$ cat src/rtl/pc_seq_pkg.sv
// Shared types and constants for the program-counter sequencer and the instruction decoder.
// State and error encodings are fixed so debug tooling can decode dbg_state and err_code directly.
package pc_seq_pkg;

    typedef enum logic [2:0] {
        ST_IDLE      = 3'd0,
        ST_LBL_ISSUE = 3'd1,
        ST_LBL_WAIT  = 3'd2,
        ST_EX_ISSUE  = 3'd3,
        ST_EX_WAIT   = 3'd4,
        ST_HALTED    = 3'd5
    } seq_state_t;

    typedef enum logic [1:0] {
        ERR_NONE        = 2'd0,
        ERR_UNDEF_LABEL = 2'd1,
        ERR_PC_WRAP     = 2'd2,
        ERR_DUP_LABEL   = 2'd3
    } err_code_t;

    localparam logic [3:0] OP_STL = 4'b0111;
    localparam logic [3:0] OP_BLT = 4'b1001;
    localparam logic [3:0] OP_HLT = 4'b1110;

    localparam int LBL_ID_W = 4;

    // A run is in progress (an instruction is being presented or awaited).
    function automatic logic is_active(logic [2:0] s);
        return (s == ST_LBL_ISSUE) || (s == ST_LBL_WAIT) ||
               (s == ST_EX_ISSUE)  || (s == ST_EX_WAIT);
    endfunction

    function automatic logic is_label_pass(logic [2:0] s);
        return (s == ST_LBL_ISSUE) || (s == ST_LBL_WAIT);
    endfunction

endpackage

$ cat src/rtl/pc_sequencer_label_table.sv
// Label table: one PC-wide entry plus a valid bit per label id, synchronous write, combinational read.
// Entry data is not reset; the valid bits alone decide whether an entry may be used.
module label_table #(
    parameter int N      = 16,
    parameter int ID_W   = 4,
    parameter int DATA_W = 8
) (
    input  logic              clk,
    input  logic              reset,
    input  logic              clr,
    input  logic              wr_en,
    input  logic [ID_W-1:0]   wr_id,
    input  logic [DATA_W-1:0] wr_data,
    input  logic [ID_W-1:0]   rd_id,
    output logic [DATA_W-1:0] rd_data,
    output logic              rd_valid
);

    logic [DATA_W-1:0] entry [N];
    logic [N-1:0]      valid;

    always_ff @(posedge clk) begin
        if (reset || clr) begin
            valid <= '0;
        end else if (wr_en) begin
            valid[wr_id] <= 1'b1;
        end
    end

    always_ff @(posedge clk) begin
        if (wr_en && !clr) begin
            entry[wr_id] <= wr_data;
        end
    end

    assign rd_data  = entry[rd_id];
    assign rd_valid = valid[rd_id];

endmodule

$ cat src/rtl/pc_sequencer.sv
// Program counter and run control: label pass records stl targets, execute pass follows taken blt.
// Handshake: in a *_WAIT state an instruction is accepted on a cycle with dec_valid=1 and stall=0.
module pc_sequencer
    import pc_seq_pkg::*;
#(
    parameter int          PC_W     = 8,
    parameter int          LBL_N    = 16,
    parameter int unsigned START_PC = 0
) (
    input  logic                clk,
    input  logic                reset,
    input  logic                start,
    input  logic                stall,
    input  logic                dec_valid,
    input  logic                label_flag,
    input  logic [LBL_ID_W-1:0] label_id,
    input  logic                branch_flag,
    input  logic                branch_taken,
    input  logic [LBL_ID_W-1:0] branch_id,
    input  logic                halt_flag,
    input  logic                pc_reset_flag,
    output logic [PC_W-1:0]     program_counter,
    output logic                fetch_req,
    output logic                label_pass,
    output logic                running,
    output logic                done,
    output logic                error,
    output logic [1:0]          err_code,
    output logic [2:0]          dbg_state
);

    localparam logic [2:0] S_IDLE      = ST_IDLE;
    localparam logic [2:0] S_LBL_ISSUE = ST_LBL_ISSUE;
    localparam logic [2:0] S_LBL_WAIT  = ST_LBL_WAIT;
    localparam logic [2:0] S_EX_ISSUE  = ST_EX_ISSUE;
    localparam logic [2:0] S_EX_WAIT   = ST_EX_WAIT;
    localparam logic [2:0] S_HALTED    = ST_HALTED;

    localparam logic [PC_W-1:0] PC_START = PC_W'(START_PC);
    localparam logic [PC_W-1:0] PC_MAX   = '1;

    logic [2:0]          state, state_nx;
    logic [PC_W-1:0]     pc_nx;
    logic                done_nx, error_nx;
    logic [1:0]          err_nx;
    logic                tbl_clr, tbl_wr;
    logic [LBL_ID_W-1:0] tbl_rd_id;
    logic [PC_W-1:0]     tbl_rd_data;
    logic                tbl_rd_valid;
    logic                accept;
    logic                taken;

    assign accept = dec_valid && !stall;
    assign taken  = branch_flag && branch_taken;

    // One read port serves both the duplicate check (pass 1) and branch lookup (execute).
    assign tbl_rd_id = (state == S_LBL_WAIT) ? label_id : branch_id;

    label_table #(
        .N      (LBL_N),
        .ID_W   (LBL_ID_W),
        .DATA_W (PC_W)
    ) u_label_table (
        .clk      (clk),
        .reset    (reset),
        .clr      (tbl_clr),
        .wr_en    (tbl_wr),
        .wr_id    (label_id),
        .wr_data  (program_counter),
        .rd_id    (tbl_rd_id),
        .rd_data  (tbl_rd_data),
        .rd_valid (tbl_rd_valid)
    );

    always_comb begin
        state_nx = state;
        pc_nx    = program_counter;
        done_nx  = done;
        error_nx = error;
        err_nx   = err_code;
        tbl_clr  = 1'b0;
        tbl_wr   = 1'b0;
        case (state)
            S_IDLE, S_HALTED: begin
                if (start) begin
                    state_nx = S_LBL_ISSUE;
                    pc_nx    = PC_START;
                    done_nx  = 1'b0;
                    error_nx = 1'b0;
                    err_nx   = ERR_NONE;
                    tbl_clr  = 1'b1;
                end
            end
            S_LBL_ISSUE: state_nx = S_LBL_WAIT;
            S_LBL_WAIT: begin
                if (accept) begin
                    if (label_flag && tbl_rd_valid) begin
                        state_nx = S_HALTED;
                        error_nx = 1'b1;
                        done_nx  = 1'b0;
                        err_nx   = (err_code == ERR_NONE) ? ERR_DUP_LABEL : err_code;
                    end else begin
                        tbl_wr = label_flag;
                        if (pc_reset_flag) begin
                            pc_nx    = PC_START;
                            state_nx = S_EX_ISSUE;
                        end else if (program_counter == PC_MAX) begin
                            state_nx = S_HALTED;
                            error_nx = 1'b1;
                            done_nx  = 1'b0;
                            err_nx   = (err_code == ERR_NONE) ? ERR_PC_WRAP : err_code;
                        end else begin
                            pc_nx    = program_counter + PC_W'(1);
                            state_nx = S_LBL_ISSUE;
                        end
                    end
                end
            end
            S_EX_ISSUE: state_nx = S_EX_WAIT;
            S_EX_WAIT: begin
                if (accept) begin
                    // An undefined taken branch outranks a halt on the same instruction.
                    if (taken && !tbl_rd_valid) begin
                        state_nx = S_HALTED;
                        error_nx = 1'b1;
                        done_nx  = 1'b0;
                        err_nx   = (err_code == ERR_NONE) ? ERR_UNDEF_LABEL : err_code;
                    end else if (halt_flag) begin
                        state_nx = S_HALTED;
                        done_nx  = 1'b1;
                    end else if (taken) begin
                        pc_nx    = tbl_rd_data;
                        state_nx = S_EX_ISSUE;
                    end else if (program_counter == PC_MAX) begin
                        state_nx = S_HALTED;
                        error_nx = 1'b1;
                        done_nx  = 1'b0;
                        err_nx   = (err_code == ERR_NONE) ? ERR_PC_WRAP : err_code;
                    end else begin
                        pc_nx    = program_counter + PC_W'(1);
                        state_nx = S_EX_ISSUE;
                    end
                end
            end
            default: state_nx = S_IDLE;
        endcase
    end

    // Status outputs are flopped from the next state so they line up with state.
    always_ff @(posedge clk) begin
        if (reset) begin
            state           <= S_IDLE;
            program_counter <= PC_START;
            done            <= 1'b0;
            error           <= 1'b0;
            err_code        <= ERR_NONE;
            fetch_req       <= 1'b0;
            label_pass      <= 1'b0;
            running         <= 1'b0;
        end else begin
            state           <= state_nx;
            program_counter <= pc_nx;
            done            <= done_nx;
            error           <= error_nx;
            err_code        <= err_nx;
            fetch_req       <= is_active(state_nx);
            label_pass      <= is_label_pass(state_nx);
            running         <= is_active(state_nx);
        end
    end

    assign dbg_state = state;

endmodule

$ cat config.mk
export PLATFORM = ihp-sg13g2
export DESIGN_NAME = pc_sequencer
export DESIGN_NICKNAME = d
export VERILOG_FILES = /design/src/rtl/pc_seq_pkg.sv /design/src/rtl/pc_sequencer_label_table.sv /design/src/rtl/pc_sequencer.sv
export SDC_FILE = /design/constraint.sdc
export NUM_CORES = 1
export LEC_CHECK = 0
export BUFFER_PORTS_ARGS = -buffer_cell sg13g2_buf_4
export CORE_MARGIN = 25
export CORE_UTILIZATION = 45
export CTS_CLUSTER_DIAMETER = 100
export DETAILED_ROUTE_END_ITERATION = 8
export PLACE_DENSITY = 0.75
export SETUP_SLACK_MARGIN = 0.4
export SLEW_MARGIN = 5
export SYNTH_ARGS = -nofsm -noshare
export SYNTH_HDL_FRONTEND = slang
export SYNTH_HIERARCHICAL = 1
export SYNTH_SLANG_ARGS = --single-unit
$ cat constraint.sdc
create_clock -name clk -period 2.3 [get_ports clk]
set_input_delay 0 -clock clk [delete_from_list [all_inputs] [get_ports clk]]
set_output_delay 0 -clock clk [all_outputs]
set_load 0.005 [all_outputs]
$ cat ihp-sg13g2_excerpts/config.mk
# Some lines of ihp-sg13g2/config.mk
# The design's config.mk overrides what is set with ?=.
export DONT_USE_CELLS += \
sg13g2_lgcp_1 \
sg13g2_sighold \
sg13g2_slgcp_1 \
sg13g2_dfrbp_2
export IO_PLACER_V ?= Metal2
export IO_PLACER_H ?= Metal3
export CORE_MARGIN ?= 17.5
export PLACE_DENSITY ?= 0.65
export MIN_ROUTING_LAYER    ?= Metal2
export MAX_ROUTING_LAYER    ?= Metal5
$ cat ihp-sg13g2_excerpts/tech.lef
# Some lines of ihp-sg13g2/lef/sg13g2_tech.lef
LAYER Metal2
  TYPE ROUTING ;
  DIRECTION VERTICAL ;
  PITCH 0.48 ;
  WIDTH 0.20 ;
END Metal2
LAYER Metal3
  TYPE ROUTING ;
  DIRECTION HORIZONTAL ;
  PITCH 0.42 ;
  WIDTH 0.20 ;
END Metal3
LAYER Metal4
  TYPE ROUTING ;
  DIRECTION VERTICAL ;
  PITCH 0.48 ;
  WIDTH 0.20 ;
END Metal4
LAYER Metal5
  TYPE ROUTING ;
  DIRECTION HORIZONTAL ;
  PITCH 0.42 ;
  WIDTH 0.20 ;
END Metal5
# Some lines of ihp-sg13g2/lef/sg13g2_stdcell.lef
SITE CoreSite
  CLASS CORE ;
  SIZE 0.48 BY 3.78 ;
END CoreSite
$ cat ihp-sg13g2_excerpts/setRC.tcl
# Some lines of ihp-sg13g2/setRC.tcl
# kohm/um and pF/um, for estimates until the routed wires are extracted.
set_layer_rc -layer Metal2 -resistance 2.53519E-03 -capacitance 1.69121E-04
set_layer_rc -layer Metal3 -resistance 1.54329E-03 -capacitance 1.82832E-04
set_layer_rc -layer Metal4 -resistance 6.31424E-04 -capacitance 1.66454E-04
set_layer_rc -layer Metal5 -resistance 6.84051E-04 -capacitance 8.57431E-05
set_wire_rc -signal -resistance 2.07259E-03 -capacitance 1.73072E-04
set_wire_rc -clock -resistance 2.48603E-03 -capacitance 1.44812E-04
$ cat ihp-sg13g2_excerpts/cells.lib
/* Parts of the Liberty data used for synthesis and timing (excerpt, values as in the source).
   Cells: for some kinds of gate, the type with the most instances after synthesis (run 1). It also
   covers part of the worst setup path after layout (run 1). Some of that path's arcs have their
   delay table, in full. Of an arc's conditions, only those that set its delay on the path are kept.
   Other cells, attributes and tables are omitted. */
/* ihp-sg13g2/lib/sg13g2_stdcell_typ_1p20V_25C.lib */
library (sg13g2_stdcell_typ_1p20V_25C) {
  delay_model : table_lookup;
  capacitive_load_unit (1,pf);
  leakage_power_unit : "1pW";
  time_unit : "1ns";
  voltage_unit : "1V";
  nom_temperature : 25;
  nom_voltage : 1.2;
  operating_conditions (sg13g2_stdcell_typ_1p20V_25C) {
    process : 1;
    temperature : 25;
    voltage : 1.2;
  }
  lu_table_template (TIMING_DELAY_7x7ds1) {
    variable_1 : input_net_transition;
    variable_2 : total_output_net_capacitance;
  }
  cell (sg13g2_a21oi_1) {
    area : 9.072;
    cell_leakage_power : 114.477;
    pin (Y) {
      direction : "output";
      function : "!((A1*A2)+B1)";
    }
    pin (A1) {
      direction : "input";
      capacitance : 0.00301392;
    }
    pin (A2) {
      direction : "input";
      capacitance : 0.00304949;
    }
    pin (B1) {
      direction : "input";
      capacitance : 0.00287829;
    }
  }
  cell (sg13g2_dfrbpq_1) {
    area : 48.9888;
    cell_leakage_power : 510.516;
    pin (Q) {
      direction : "output";
      function : "IQ";
    }
    pin (CLK) {
      direction : "input";
      capacitance : 0.00276968;
    }
    pin (D) {
      direction : "input";
      capacitance : 0.00141962;
    }
    pin (RESET_B) {
      direction : "input";
      capacitance : 0.00508666;
    }
    ff (IQ,IQN) {
      clear : "RESET_B'";
      clocked_on : "CLK";
      next_state : "D";
    }
  }
  cell (sg13g2_mux2_1) {
    area : 18.144;
    cell_leakage_power : 246.339;
    pin (X) {
      direction : "output";
      function : "(!S*A0)+(S*A1)";
    }
    pin (A0) {
      direction : "input";
      capacitance : 0.00278055;
    }
    pin (A1) {
      direction : "input";
      capacitance : 0.00288461;
    }
    pin (S) {
      direction : "input";
      capacitance : 0.00505031;
    }
  }
  cell (sg13g2_mux4_1) {
    area : 38.1024;
    pin (X) {
      direction : "output";
      function : "(A0*(!S0*!S1))+(A1*(S0*!S1))+(A2*(!S0*S1))+(A3*(S0*S1))";
      timing () {
        related_pin : "S0";
        timing_sense : negative_unate;
        timing_type : combinational;
        when : "(A2 * !A3 * S1)";
        cell_fall (TIMING_DELAY_7x7ds1) {
          index_1 ("0.0186, 0.0966, 0.174, 0.3294, 0.6408, 1.263, 2.5074");
          index_2 ("0.001, 0.0234, 0.039, 0.0648, 0.108, 0.18, 0.3");
          values ( \
            "0.194835, 0.275779, 0.316005, 0.376246, 0.473544, 0.633285, 0.898353", \
            "0.234428, 0.315231, 0.355565, 0.416041, 0.513167, 0.672991, 0.938279", \
            "0.259685, 0.3404, 0.380296, 0.440952, 0.538142, 0.697789, 0.963171", \
            "0.296848, 0.377372, 0.417106, 0.477745, 0.574825, 0.734406, 0.999884", \
            "0.352369, 0.433161, 0.472763, 0.533236, 0.630368, 0.789764, 1.05485", \
            "0.432988, 0.514317, 0.554269, 0.61458, 0.711835, 0.871289, 1.13639", \
            "0.545097, 0.628162, 0.66899, 0.729649, 0.827378, 0.987331, 1.25271" \
          );
        }
      }
    }
    pin (A0) {
      direction : "input";
      capacitance : 0.0027824;
    }
    pin (A1) {
      direction : "input";
      capacitance : 0.00275974;
    }
    pin (A2) {
      direction : "input";
      capacitance : 0.00278105;
    }
    pin (A3) {
      direction : "input";
      capacitance : 0.00284281;
    }
    pin (S0) {
      direction : "input";
      capacitance : 0.00824878;
    }
    pin (S1) {
      direction : "input";
      capacitance : 0.00501805;
    }
  }
  cell (sg13g2_nand2_1) {
    area : 7.2576;
    cell_leakage_power : 81.2456;
    pin (Y) {
      direction : "output";
      function : "!(A*B)";
    }
    pin (A) {
      direction : "input";
      capacitance : 0.00288593;
    }
    pin (B) {
      direction : "input";
      capacitance : 0.00297812;
    }
  }
  cell (sg13g2_nand4_1) {
    area : 10.8864;
    pin (Y) {
      direction : "output";
      function : "!(A*B*C*D)";
      timing () {
        related_pin : "B";
        timing_sense : negative_unate;
        timing_type : combinational;
        cell_fall (TIMING_DELAY_7x7ds1) {
          index_1 ("0.0186, 0.0966, 0.174, 0.3294, 0.6408, 1.263, 2.5074");
          index_2 ("0.001, 0.0234, 0.039, 0.0648, 0.108, 0.18, 0.3");
          values ( \
            "0.0712232, 0.249198, 0.371532, 0.573904, 0.912287, 1.4768, 2.41725", \
            "0.0971045, 0.281225, 0.404159, 0.607289, 0.945852, 1.51009, 2.45048", \
            "0.115536, 0.311595, 0.435433, 0.638403, 0.97753, 1.54208, 2.48256", \
            "0.142168, 0.366828, 0.495835, 0.701153, 1.0408, 1.60588, 2.54714", \
            "0.179651, 0.458491, 0.602686, 0.821321, 1.16821, 1.73442, 2.67545", \
            "0.235331, 0.597597, 0.774187, 1.02576, 1.4034, 1.98936, 2.93715", \
            "0.322433, 0.80121, 1.02814, 1.34115, 1.78887, 2.44142, 3.4374" \
          );
        }
      }
    }
    pin (A) {
      direction : "input";
      capacitance : 0.00287103;
    }
    pin (B) {
      direction : "input";
      capacitance : 0.00301034;
    }
    pin (C) {
      direction : "input";
      capacitance : 0.00302907;
    }
    pin (D) {
      direction : "input";
      capacitance : 0.00299934;
    }
  }
}
== Word level (Yosys, flattened, before mapping) ==
Memory sizes are Yosys's and may differ from the RTL's.
Cells that the tools add are included.

* Memory bits (writable): 128
* Memories: 1
* Input bits: 18
* Register bits after elaboration: 33
* Output and inout bits: 18

{| class="wikitable"
|+ Memories
! name !! depth !! bits a word !! read ports !! clocked after Yosys merged registers in !! write ports !! RTL line !! source
|-
| u_label_table.entry || 16 || 8 || 1 || 0 || 1 || pc_sequencer_label_table.sv:19 || <nowiki>logic [DATA_W-1:0] entry [N];</nowiki>
|}

* Reductions and logical operators: 21
* Add/sub/neg operators: 1
* Eq/ne operators: 22
* Bitwise operators: 1
* Magnitude comparators: 3
* Multiplexer cells: 65

{| class="wikitable"
|+ Operators by type and width
! kind !! number
|-
| $mux 8 || 9
|-
| $mux 3 || 10
|-
| $mux 1 || 26
|-
| $mux 2 || 12
|-
| $pmux 8 s3 || 1
|-
| $or 16x16->16 || 1
|-
| $pmux 3 s5 || 1
|-
| $reduce_and 7->1 || 2
|-
| $eq 3x2->1 const B || 4
|-
| $ne 2x2->1 const B || 6
|-
| $lt 4x5->1 const B || 2
|-
| $eq 3x3->1 const B || 3
|-
| $ne 3x3->1 const B || 3
|-
| $reduce_and 9->1 || 1
|-
| $add 8x1->8 const B || 1
|-
| $eq 8x8->1 const B || 1
|-
| $eq 3x1->1 const B || 2
|-
| $logic_and 1x1->1 || 6
|-
| $ne 3x2->1 const B || 2
|-
| $pmux 1 s3 || 2
|-
| $pmux 2 s3 || 1
|-
| $reduce_and 6->1 || 1
|-
| $bmux 1 s4 || 1
|-
| $demux 1 s4 || 1
|-
| other kinds (9) || 14
|}

== Depth between registers and ports, before layout ==
Gate-level depths: netlist (run 1).

* Word-level depth: 13
* Gate-level depth with buffers: 15
* Depth with buffers taken out: 12

== Modules after synthesis ==
Netlist (run 1), hierarchy kept.

{| class="wikitable"
|+ Modules (own cells, without submodules)
! module !! instances !! area an instance (um2) !! cells an instance !! sequential area each (um2)
|-
| label_table || 1 || 12538.6 || 476 || 7054.4
|-
| pc_sequencer || 1 || 2282.2 || 165 || 832.8
|}

== Worst setup path before layout (run 1) ==
OpenSTA, ideal clock, no wires.

* Path type: register -> register
* Start: register state[2] (netlist: dbg_state[2])
* End: memory u_label_table.entry[10][0]
* Path slack: -0.127 ns
* Clock period less this slack: 2.427 ns
* Data required time: 2.178 ns
* Cell stages (with the launch flop): 15
* Library setup time: 0.122 ns
* Arrival: 2.305 ns
* Path through: dfrbpq_1 nand2b_2 nor2_2 mux2_1 buf_8 buf_4 mux4_1 a22oi_1 nand2_1 nor3_1 buf_8 nand2_2 nor4_2 buf_4 mux2_1

* Longest elaborated chain between the ends: 11

{| class="wikitable"
|+ Ends and longest elaborated chain
! item !! RTL line !! source
|-
| start, declared || pc_sequencer.sv:42 || <nowiki>logic [2:0] state, state_nx;</nowiki>
|-
| start signal, assigned || pc_sequencer.sv:161 || <nowiki>state <= state_nx;</nowiki>
|-
| $eq 3x2->1 || pc_sequencer.sv:57 || <nowiki>assign tbl_rd_id = (state == S_LBL_WAIT) ? label_id : branch_id;</nowiki>
|-
| $mux 4 || pc_sequencer.sv:57 ||
|-
| net tbl_rd_id[2] || pc_sequencer.sv:47 || <nowiki>logic [LBL_ID_W-1:0] tbl_rd_id;</nowiki>
|-
| $bmux 1 s4 || pc_sequencer_label_table.sv:37 || <nowiki>assign rd_valid = valid[rd_id];</nowiki>
|-
| $mux 1 (not written as such) || pc_sequencer_label_table.sv:37 ||
|-
| net tbl_rd_valid || pc_sequencer.sv:49 || <nowiki>logic tbl_rd_valid;</nowiki>
|-
| $logic_and 1x1->1 || pc_sequencer.sv:97 || <nowiki>if (label_flag && tbl_rd_valid) begin</nowiki>
|-
| $mux 1 || pc_sequencer.sv:97 ||
|-
| $mux 1 || pc_sequencer.sv:96 || <nowiki>if (accept) begin</nowiki>
|-
| $mux 1 || pc_sequencer.sv:83 || <nowiki>case (state)</nowiki>
|-
| net tbl_wr || pc_sequencer.sv:46 || <nowiki>logic tbl_clr, tbl_wr;</nowiki>
|-
| $logic_and 1x1->1 || pc_sequencer_label_table.sv:31 || <nowiki>if (wr_en && !clr) begin</nowiki>
|-
| $mux 1 || pc_sequencer_label_table.sv:31 ||
|-
| $mux 1 (not written as such) || pc_sequencer_label_table.sv:32 || <nowiki>entry[wr_id] <= wr_data;</nowiki>
|-
| end, declared || pc_sequencer_label_table.sv:19 ||
|}

The timed path passes the listed nets, and every way through them passes these cells. The select of a mux whose other input is x is not followed.

== Final worst setup path (run 1) ==
* Start: register state[2] (netlist: dbg_state[2])
* End: memory u_label_table.entry[5][3]

Same word-level chain as after synthesis.

== Cells and area after synthesis (run 1), for the excerpt's cell types ==
{| class="wikitable"
|+ Instances and area
! cell type !! number !! area (um2)
|-
| dfrbpq_1 || 161 || 7887.2
|-
| mux2_1 || 133 || 2413.2
|-
| mux4_1 || 36 || 1371.7
|-
| a21oi_1 || 30 || 272.2
|-
| nand2_1 || 24 || 174.2
|-
| nand4_1 || 6 || 65.3
|-
| other types (30) || 251 || 2637.2
|-
| total || 641 || 14820.9
|}

== Cell delays on the worst setup path of the routed design (run 1) ==
Loads are pin plus wire capacitance. Wire resistance can move a delay away from a plain table lookup.

* Path type: register -> register
* Clock arrival at the launching flip-flop: 0.3679 ns

{| class="wikitable"
|+ Arc by arc
! cell type !! pins !! transitions !! input wire delay (ns) !! input transition (ns) !! fanout !! output load (pF) !! arc delay (ns) !! arrival at the output (ns)
|-
| dfrbpq_2 || CLK to Q || rise to fall || 0.0000 || 0.0245 || 2 || 0.0074 || 0.1783 || 0.5461
|-
| nand2b_2 || A_N to Y || fall to fall || 0.0001 || 0.0257 || 2 || 0.0094 || 0.1066 || 0.6528
|-
| nor2_2 || A to Y || fall to rise || 0.0001 || 0.0484 || 4 || 0.0366 || 0.1557 || 0.8086
|-
| mux2_2 || S to X || rise to rise || 0.0017 || 0.1653 || 6 || 0.0484 || 0.2312 || 1.0414
|-
| mux4_1 || S0 to X || rise to fall || 0.0008 || 0.1104 || 1 || 0.0053 || 0.2545 || 1.2967
|-
| a22oi_1 || B1 to Y || fall to rise || 0.0001 || 0.0446 || 1 || 0.0080 || 0.1092 || 1.4060
|-
| nand2_2 || B to Y || rise to fall || 0.0001 || 0.1057 || 3 || 0.0233 || 0.1146 || 1.5206
|-
| nor3_2 || A to Y || fall to rise || 0.0004 || 0.0896 || 2 || 0.0120 || 0.1421 || 1.6631
|-
| buf_2 || A to X || rise to rise || 0.0002 || 0.1424 || 3 || 0.0133 || 0.1271 || 1.7903
|-
| buf_1 || A to X || rise to rise || 0.0001 || 0.0420 || 2 || 0.0072 || 0.0777 || 1.8682
|-
| nor2b_2 || B_N to Y || rise to rise || 0.0001 || 0.0386 || 2 || 0.0091 || 0.1123 || 1.9805
|-
| nand4_1 || B to Y || rise to fall || 0.0001 || 0.0573 || 1 || 0.0074 || 0.1357 || 2.1163
|-
| buf_4 || A to X || fall to fall || 0.0001 || 0.1362 || 8 || 0.0638 || 0.1565 || 2.2729
|-
| mux2_1 || S to X || fall to rise || 0.0017 || 0.0653 || 1 || 0.0022 || 0.1392 || 2.4138
|}

* Arrival: 2.4138 ns
* Data required time: 2.5552 ns
* Path slack: 0.1414 ns

==> flow_metrics.py, run 1 <==
metrics = {
    "outcome": {
        "status": "finished with violations",
        "violations": "fanout limit",
    },
    "critical_path": {
        "cpMaxStageDelayCell": "mux4_1",
        "timing.rr.end": "u_label_table/entry[5][3]$_DFFE_PP_",
        "critPathLaunchType": "flip-flop",
        "crit_buf_inv": 3,
        "cp_num_cells": 13,
        "path_delay_family": "simple AND/OR/NAND/NOR gates",
        "crit_required_ns": 2.56,
        "timing.rr.start": "dbg_state[2]$_SDFF_PP0_",
        "arrival_ns": 2.41,
        "r2r_cells": 13,
        "endpoint_kind": "flip-flop",
        "crit_fanout": 8,
        "slowest_delay_ns": 0.25,
        "path_class": "reg -> reg",
        "crit_path_start": "dbg_state[2]$_SDFF_PP0_",
        "r2r_setup_slack_ns": 0.14,
        "path_cells": "nand2b_2 > nor2_2 > mux2_2 > mux4_1 > a22oi_1 > nand2_2 > nor3_2 > buf_2 > buf_1 > nor2b_2 > nand4_1 > buf_4 > mux2_1",
        "crit_end": "u_label_table/entry[5][3]$_DFFE_PP_",
    },
    "routing": {
        "vias": 5648,
        "firstDrtPassIters": 4,
        "postRouteAntennaNets": 0,
        "via_per_inst": 5.98,
        "drt_wl_total_um": 27000,
        "dr.first_iter.drc_count": 251,
        "drc_errors": 0,
        "wire_per_inst_um": 28.5,
    },
    "cts": {
        "htree_levels": 5,
        "cts_tree": "built",
        "clock_latency_ns": 0.38,
        "clk_pin_slew_ns": 0.03,
        "clockBufferDepth": 3,
        "root_buffer": "buf_8",
        "cts.sinks": 161,
        "cts-buffers-inserted": 49,
    },
    "die": {
        "initial_core_util_pct": 46.1,
        "rows": 47,
        "taps": 0,
        "design.die.area_sq_mm": 0.0536,
        "die_width_um": 231,
        "io_pins": 36,
        "die_y_um": 231,
        "core-area_sq_mm": 0.0321,
    },
    "pwr": {
        "p_sw_share_pct": 16.1,
        "ir_drop_mv": 7.67,
        "p_comb_share_pct": 6.6,
        "p_int_uw": 6150,
        "powerDensity_mw_per_mm2": 392,
        "p_seq_share_pct": 52.7,
        "p_switching_uw": 1180,
        "p_clk_share_pct": 40.7,
        "power_leakage_uw": 0.990,
    },
    "grt": {
        "grt_max_degree": 17,
        "grt_overflow_total": 0,
        "grt_pass1_vias": 5987,
        "antenna_found_initial": 0,
        "grt_pass1_wl_um": 41400,
        "grt.total_usage_pct": 6.67,
    },
    "synth": {
        "synth_simple_gate_area_share_pct": 9.50,
        "synth_top_area_share_pct": 53.2,
        "yosysWarnings": 4,
        "ys_ff_latch": 161,
        "syn-cell-area_sq_mm": 0.0148,
        "synth.distinct_cells": 36,
        "syn_avg_cell_area_sq_um": 23.1,
        "synthMuxAreaShare_pct": 25.5,
        "synth_comb_area_leader": "multiplexers",
        "synth_area_leader_cell": "dfrbpq_1",
        "yosys-top-cells-area": "dfrbpq_1, mux2_1, mux4_1",
        "synth_cells": 641,
        "ys_seq_area_share_pct": 53.2,
        "synth_compound_area_share_pct": 5.83,
        "synth_xor_area_share_pct": 0.294,
    },
    "run": {
        "max_cap_violations": 0,
    },
    "layout": {
        "area_growth_pct": 26.0,
        "insertedDiodeCount": 0,
        "layout.nets": 963,
        "final_cell_mix": "tiehi, dfrbpq_1, mux2_1",
        "multi_input_area_sq_mm": 0.00621,
        "drive_above_1_share_pct": 18.5,
        "nFillCells": 1550,
        "final_common_cell": "tiehi",
        "seqCellArea_sq_mm": 0.00789,
    },
    "place": {
        "place.gp.congestion": 0.497,
        "port_buffers": 35,
        "place_ws_ns": -0.0942,
        "hpwlAfterDp_um": 19500,
    },
    "sta": {
        "hold-worst-slack_ns": 0.0145,
        "drv_fanout": 1,
        "timing.final.ws_setup_ns": 0.141,
        "rsz0062_at_grt": "yes",
        "worstMarginPinSlew_ns": 0.346,
        "period_share_pct": 93.9,
        "slew_viol_final": 0,
        "max_freq_mhz": 463,
        "period_minus_slack_ns": 2.16,
        "hold_viol": 0,
        "clock_skew_ns": 0.0131,
        "final-setup-viol-count": 0,
        "relSlewSlack_pct": 86.2,
    },
    "hold_path": {
        "min-delay-path-class": "in -> reg",
    },
}
layer usage:
metal | up-vias | wire length [um] | global-route usage, % | part of all wire, %
Metal5 | - | 96 | 0 | 0.36
Metal4 | 3 | 1050 | 0.224 | 3.9
Metal3 | 151 | 12400 | 11.2 | 46
Metal2 | 2552 | 13500 | 15.7 | 50
Metal1 | 2942 | - | - | -
stage by stage:
step | TNS (ns) | cell area (sq um) | util [%] | power, uW | instances
floorplan | 0 | 16100 | - | 4230 | 800
global placement | -0.127 | 16500 | 51.2 | 4340 | 857
detailed placement | -0.248 | 16500 | 51.2 | 4340 | 857
CTS | 0 | 18500 | 57.5 | 7350 | 932
global route | 0 | 18700 | 58.1 | 7520 | 945
finish | 0 | 18700 | 58.1 | 7330 | 945
sequential cells by signal, summed over array words and instances (netlist names), 2 cells and up:
signal               count
program_counter          8
u_label_table/valid     16
err_code                 2
dbg_state                3
u_label_table/entry    128
logic make-up after synthesis:
kind of cell	Yosys count
compound gates	86
xor+xnor	3
buf+inv	77
flops	161
mux	169
other cells	2
simple gates	143
Yosys cell counts (all sizes together):
library cell / count
dfrbpq: 161
mux2: 133
buf: 57
mux4: 36
a21oi: 32
a22oi: 26
nand2: 26
nor2: 25
o21ai: 23
inv: 20
nand2b: 18
nor3: 16
and2: 14
nand3: 9
nor2b: 8
nand4: 6
a221oi: 5
nand3b: 5
nor4: 5
or2: 5
or4: 3
and3: 2
tiehi: 2
xnor2: 2
and4: 1
xor2: 1
what timing repair did:
item / CTS / global route
gates resized for setup: 51 / 17
hold buffers: 6 / 0
pin swaps: 26 / 11
endpoints found under the setup margin: 160 / 160
setup buffers: 18 / 13
cloned: 0 / 0
endpoints found under the hold margin: 17 / 0
worst min-delay path by stage:
| stage | start | cells past startpoint | to |
|---|---|---|---|
| floorplan | reset | 1 | err_code[1]$_SDFFE_PP0P_ |
| global placement | reset | 2 | err_code[1]$_SDFFE_PP0P_ |
| detailed placement | reset | 2 | err_code[1]$_SDFFE_PP0P_ |
| CTS | label_id[3] | 5 | u_label_table/valid[9]$_SDFFE_PP0P_ |
| global route | label_id[3] | 5 | u_label_table/valid[9]$_SDFFE_PP0P_ |
| finish | label_id[3] | 5 | u_label_table/valid[11]$_SDFFE_PP0P_ |
area by class of cell:
class	instances	area share (%)
inverter	20	0.583
tie	161	6.26
clock inverter	1	0.0292
timing repair buffer	151	9.52
clock buffer	50	8.10
multi-input combinational	401	33.2
sequential	161	42.3
power groups by stage:
stage	combinational, uW	sequential [uW]	clock, uW
final	485	3860	2980
after global routing	526	3860	3140
after CTS	477	3860	3010
after detailed placement	452	3890	0
after global placement	450	3890	0
after floorplan	349	3880	0
worst min-delay path: cells and delay by family:
kind | cells | cell delay [ns]
AO/OA/AOI/OAI | 1 | 0.05
buffers and inverters | 2 | 0.17
AND/OR/NAND/NOR | 2 | 0.12
No activity file was read; power rests on OpenSTA's default activity.
==> run 2: changes to the inputs <==
--- a/config.mk
+++ b/config.mk
@@ -7,12 +7,12 @@
 export LEC_CHECK = 0
 export BUFFER_PORTS_ARGS = -buffer_cell sg13g2_buf_4
 export CORE_MARGIN = 25
-export CORE_UTILIZATION = 45
+export CORE_UTILIZATION = 55
 export CTS_CLUSTER_DIAMETER = 100
 export DETAILED_ROUTE_END_ITERATION = 8
-export PLACE_DENSITY = 0.75
+export PLACE_DENSITY = 0.87
 export SETUP_SLACK_MARGIN = 0.4
-export SLEW_MARGIN = 5
+export SLEW_MARGIN = 20
 export SYNTH_ARGS = -nofsm -noshare
 export SYNTH_HDL_FRONTEND = slang
 export SYNTH_HIERARCHICAL = 1
==> flow_metrics.py, run 2 (same netlist as run 1, synthesis figures left out) <==
metrics = {
    "outcome": {
        "status": "finished with violations",
        "violations": "fanout limit",
    },
    "die": {
        "core-area_sq_mm": 0.0266,
        "die_y_um": 214,
        "design.die.area_sq_mm": 0.0459,
        "initial_core_util_pct": 55.7,
        "die_width_um": 214,
        "taps": 0,
        "rows": 43,
        "io_pins": 36,
    },
    "critical_path": {
        "cpMaxStageDelayCell": "nor4_2",
        "endpoint_kind": "flip-flop",
        "crit_fanout": 7,
        "slowest_delay_ns": 0.19,
        "critPathLaunchType": "flip-flop",
        "path_cells": "nand2b_2 > nor2_2 > buf_1 > buf_1 > buf_1 > buf_1 > buf_1 > buf_1 > buf_1 > nand2_2 > nor3_2 > nand2_2 > buf_2 > nor4_2 > buf_8 > mux2_1",
        "path_class": "reg -> reg",
        "r2r_setup_slack_ns": 0.06,
        "crit_required_ns": 2.55,
        "arrival_ns": 2.50,
        "crit_top_cell": "buf_1",
    },
    "place": {
        "place.gp.congestion": 0.515,
        "numPlacedInstances": 856,
        "port_buffers": 35,
        "hpwlAfterDp_um": 19700,
    },
    "routing": {
        "wl_metal4_um": 1850,
        "drt_wl_total_um": 30300,
        "firstDrtPassIters": 5,
        "postRouteAntennaNets": 0,
        "wire_per_inst_um": 31.9,
        "vias": 6040,
        "wl_metal3_um": 12900,
        "dr.max_layer_used": "Metal5",
        "drc_errors": 0,
        "via_per_inst": 6.35,
        "dr.first_iter.drc_count": 401,
        "wirelength_metal2_um": 15600,
    },
    "sta": {
        "hold-worst-slack_ns": 0.0416,
        "max_freq_mhz": 446,
        "relSlewSlack_pct": 83.0,
        "setup_tns_ns": 0,
        "period_minus_slack_ns": 2.24,
        "final-setup-viol-count": 0,
        "clock_skew_ns": 0.0174,
        "drv_fanout": 1,
        "slew_viol_final": 0,
        "hold_viol": 0,
        "worstMarginPinSlew_ns": 0.426,
        "period_share_pct": 97.5,
        "rsz0062_at_grt": "yes",
    },
    "pwr": {
        "p_int_uw": 6160,
        "p_seq_share_pct": 52.1,
        "p_clk_share_pct": 40.8,
        "p_switching_uw": 1230,
        "p_comb_share_pct": 7.1,
        "powerDensity_mw_per_mm2": 394,
        "ir_drop_mv": 4.97,
        "power_leakage_uw": 0.654,
        "p_sw_share_pct": 16.7,
    },
    "hold_path": {
        "min-delay-path-class": "in -> reg",
    },
    "cts": {
        "cts_tree": "built",
        "clock_latency_ns": 0.38,
        "clockBufferDepth": 3,
        "cts-buffers-inserted": 49,
        "root_buffer": "buf_8",
        "htree_levels": 5,
        "cts.sinks": 161,
        "clk_pin_slew_ns": 0.03,
    },
    "layout": {
        "insertedDiodeCount": 0,
        "fin_cells": 951,
        "largestRegisters": "u_label_table/entry: 128 flops, u_label_table/valid: 16 flops, program_counter: 8 flops",
        "area_growth_pct": 26.7,
        "layout.nets": 969,
        "largest_register": "u_label_table/entry",
        "largest_reg_flops": 128,
        "final_cell_mix": "tiehi, dfrbpq_1, mux2_1",
        "drive_above_1_share_pct": 18.7,
        "final_common_cell": "tiehi",
        "nFillCells": 1038,
    },
    "grt": {
        "grt_pass1_wl_um": 45700,
        "grt_max_degree": 17,
        "grt.total_usage_pct": 8.92,
        "antenna_found_initial": 0,
        "grt_pass1_vias": 6141,
        "grt_overflow_total": 0,
    },
    "run": {
        "max_cap_violations": 0,
    },
}
[run 2: worst paths after layout]
check,endpoint,depth (start not counted),start
setup reg to reg,u_label_table/entry[3][5]$_DFFE_PP_,16,dbg_state[2]$_SDFF_PP0_
hold reg to reg,u_label_table/valid[14]$_SDFFE_PP0P_,2,u_label_table/valid[14]$_SDFFE_PP0P_
hold / removal,u_label_table/entry[10][1]$_DFFE_PP_,4,label_id[2]
setup / recovery,u_label_table/entry[3][5]$_DFFE_PP_,16,dbg_state[2]$_SDFF_PP0_
[run 2: final cells by class]
class                   count  area, sq um  area share (%)
multi-input cells         401         6220            33.1
clock buffers              50         1510            8.05
inverters                  20          109           0.580
clock inverters             1         5.44          0.0290
repair buffers            157         1880            10.0
flip-flops and latches    161         7890            42.0
tie cells                 161         1170            6.22
[run 2: per-stage QoR]
stage               total power, uW  setup slack (ns)  utilization [%]  area, sq um
floorplan                      4230            0.0713                -        16100
global placement               4330            0.0499             62.0        16500
detailed placement             4340            0.0202             62.0        16500
CTS                            7360             0.186             70.1        18700
global route                   7570           -0.0643             70.6        18800
finish                         7400            0.0579             70.6        18800
[run 2: what timing repair did]
item / in CTS / in global routing
endpoints found under the hold margin: 22 / 0
setup buffers: 31 / 6
resized for setup: 51 / 16
setup endpoints to repair: 160 / 160
pin swaps: 20 / 13
hold buffers: 7 / 0
[run 2: metal layers]
| layer | global-route usage (%) | vias to the layer above |
|---|---|---|
| Metal3 | 13.5 | 263 |
| Metal4 | 0.889 | 2 |
| Metal5 | 0 | - |
| Metal1 | - | 2963 |
| Metal2 | 22.4 | 2812 |
[run 2: critical path: cells and delay by family, from the launching register on]
kind                   cells  cell delay (ns)
muxes                      1             0.17
and+or+nand+nor            6             0.89
buffers and inverters      9             0.88
DFF                        1             0.18
[run 2: power by group through the flow]
stage | registers (uW) | clock network (uW) | logic [uW]
floorplan | 3880 | 0 | 349
global placement | 3890 | 0 | 448
detailed placement | 3890 | 0 | 456
CTS | 3850 | 3010 | 499
global route | 3860 | 3150 | 559
finish | 3860 | 3020 | 523
==> run 3: changes to the inputs <==
--- a/config.mk
+++ b/config.mk
@@ -6,7 +6,7 @@
 export NUM_CORES = 1
 export LEC_CHECK = 0
 export BUFFER_PORTS_ARGS = -buffer_cell sg13g2_buf_4
-export CORE_MARGIN = 25
+export CORE_MARGIN = 20
 export CORE_UTILIZATION = 55
 export CTS_CLUSTER_DIAMETER = 100
 export DETAILED_ROUTE_END_ITERATION = 8
==> flow_metrics.py, run 3 (same netlist as run 1, synthesis figures left out) <==
metrics = {
    "cts": {
        "clock_latency_ns": 0.37,
        "htree_levels": 5,
        "cts_tree": "built",
        "root_buffer": "buf_8",
        "cts-buffers-inserted": 49,
        "clockBufferDepth": 3,
        "cts.sinks": 161,
        "clk_pin_slew_ns": 0.03,
    },
    "critical_path": {
        "r2r_setup_slack_ns": 0.03,
        "crit_required_ns": 2.54,
        "crit_buf_inv": 3,
        "path_delay_family": "simple AND/OR/NAND/NOR gates",
        "arrival_ns": 2.51,
        "path_cells": "nand2b_2 > nor2_2 > mux2_2 > mux4_1 > a22oi_1 > nand2_2 > nor3_2 > buf_1 > nand2b_2 > buf_1 > or4_1 > buf_8 > mux2_1",
        "path_class": "reg -> reg",
        "crit_path_start": "dbg_state[2]$_SDFF_PP0_",
        "slowest_delay_ns": 0.28,
        "critPathLaunchType": "flip-flop",
        "cpMaxStageDelayCell": "mux4_1",
        "timing.rr.start": "dbg_state[2]$_SDFF_PP0_",
        "crit_fanout": 8,
        "endpoint_kind": "flip-flop",
    },
    "pwr": {
        "ir_drop_mv": 3.64,
        "powerDensity_mw_per_mm2": 394,
        "power_leakage_uw": 0.626,
        "finalPower_uw": 7390,
    },
    "outcome": {
        "violations": "fanout limit",
        "status": "finished with violations",
    },
    "hold_path": {
        "min-delay-path-class": "in -> reg",
        "hold_start": "pc_reset_flag",
    },
    "grt": {
        "antenna_found_initial": 0,
        "grt_pass1_vias": 6043,
        "grt_pass1_wl_um": 44200,
        "grt.total_usage_pct": 9.20,
        "grt_max_degree": 17,
        "grt_overflow_total": 0,
    },
    "layout": {
        "nFillCells": 940,
        "final_cell_mix": "tiehi, dfrbpq_1, mux2_1",
        "largestRegisters": "u_label_table/entry: 128 flops, u_label_table/valid: 16 flops, program_counter: 8 flops",
        "area_growth_pct": 26.5,
        "largest_reg_flops": 128,
        "final_common_cell": "tiehi",
        "insertedDiodeCount": 0,
        "layout.nets": 961,
        "largest_register": "u_label_table/entry",
        "drive_above_1_share_pct": 18.7,
        "utilization_pct": 72.2,
    },
    "place": {
        "port_buffers": 35,
        "place_ws_ns": 0.0673,
        "hpwlAfterDp_um": 18900,
        "place.gp.congestion": 0.488,
    },
    "routing": {
        "wire_per_inst_um": 33.0,
        "wl_metal4_um": 2660,
        "drc_errors": 0,
        "vias": 6148,
        "via_per_inst": 6.52,
        "postRouteAntennaNets": 0,
        "drt_wl_total_um": 31200,
        "wl_metal3_um": 12500,
        "firstDrtPassIters": 4,
        "dr.first_iter.drc_count": 570,
        "wirelength_metal2_um": 15900,
    },
    "sta": {
        "slew_viol_final": 0,
        "setup_tns_ns": 0,
        "clock_skew_ns": 0.0118,
        "period_share_pct": 98.8,
        "period_minus_slack_ns": 2.27,
        "timing.final.ws_setup_ns": 0.0284,
        "max_freq_mhz": 440,
        "worstMarginPinSlew_ns": 0.389,
        "hold_viol": 0,
        "hold-worst-slack_ns": 0.128,
        "relSlewSlack_pct": 84.5,
        "final-setup-viol-count": 0,
        "drv_fanout": 1,
        "rsz0062_at_grt": "yes",
    },
    "run": {
        "max_cap_violations": 0,
    },
    "die": {
        "taps": 0,
        "design.die.area_sq_mm": 0.0417,
        "die_y_um": 204,
        "rows": 42,
        "io_pins": 36,
        "initial_core_util_pct": 57.0,
        "die_width_um": 204,
        "core-area_sq_mm": 0.0260,
    },
}
run 3: layout make-up:
type	instances	area, sq um	area share [%]
sequential	161	7890	42.1
timing repair buffer	149	1860	9.93
clock buffer	50	1510	8.06
tie	161	1170	6.23
multi-input combinational	401	6210	33.1
inverter	20	109	0.581
clock inverter	1	5.44	0.0290
run 3: path summary, 6_finish.rpt:
check,end,cells after the start
worst max register to register,u_label_table/entry[8][4]$_DFFE_PP_,13
worst max-delay path,u_label_table/entry[8][4]$_DFFE_PP_,13
worst min-delay path,dbg_state[2]$_SDFF_PP0_,6
worst min register to register,error$_SDFFE_PP0P_,2
run 3: tightest hold or removal path, cell delays in order:
cell     delay, ns
buf_4         0.08
nor4_1        0.06
o21ai_1       0.08
and2_2        0.12
buf_2         0.10
nor2_2        0.03
run 3: repair_timing:
action | 4_1_cts | 5_1_grt
endpoints found under the setup margin | 160 | 160
endpoints found under the hold margin | 28 | 0
resized for setup | 57 | 23
hold buffers | 9 | 0
setup buffers | 16 | 15
pin swaps | 21 | 24
run 3: where the power goes:
part           total, uW  internal, uW  switching (uW)
registers           3850          3840            15.0
logic                531           256             274
clock network       3000          2070             936
total               7390          6160            1230
run 3: per-stage QoR:
stage | cells | instance area (sq um)
floorplan | 800 | 16100
global placement | 852 | 16400
detailed placement | 852 | 16400
CTS | 928 | 18500
global route | 943 | 18800
finish | 943 | 18800
run 3: routing by layer:
layer / up-vias / part of all wire (%) / track usage, %
Metal3: 388 / 40 / 13.7
Metal5: - / 0.31 / 0
Metal2: 2810 / 51 / 24.1
Metal1: 2934 / - / -
Metal4: 16 / 8.5 / 0.275
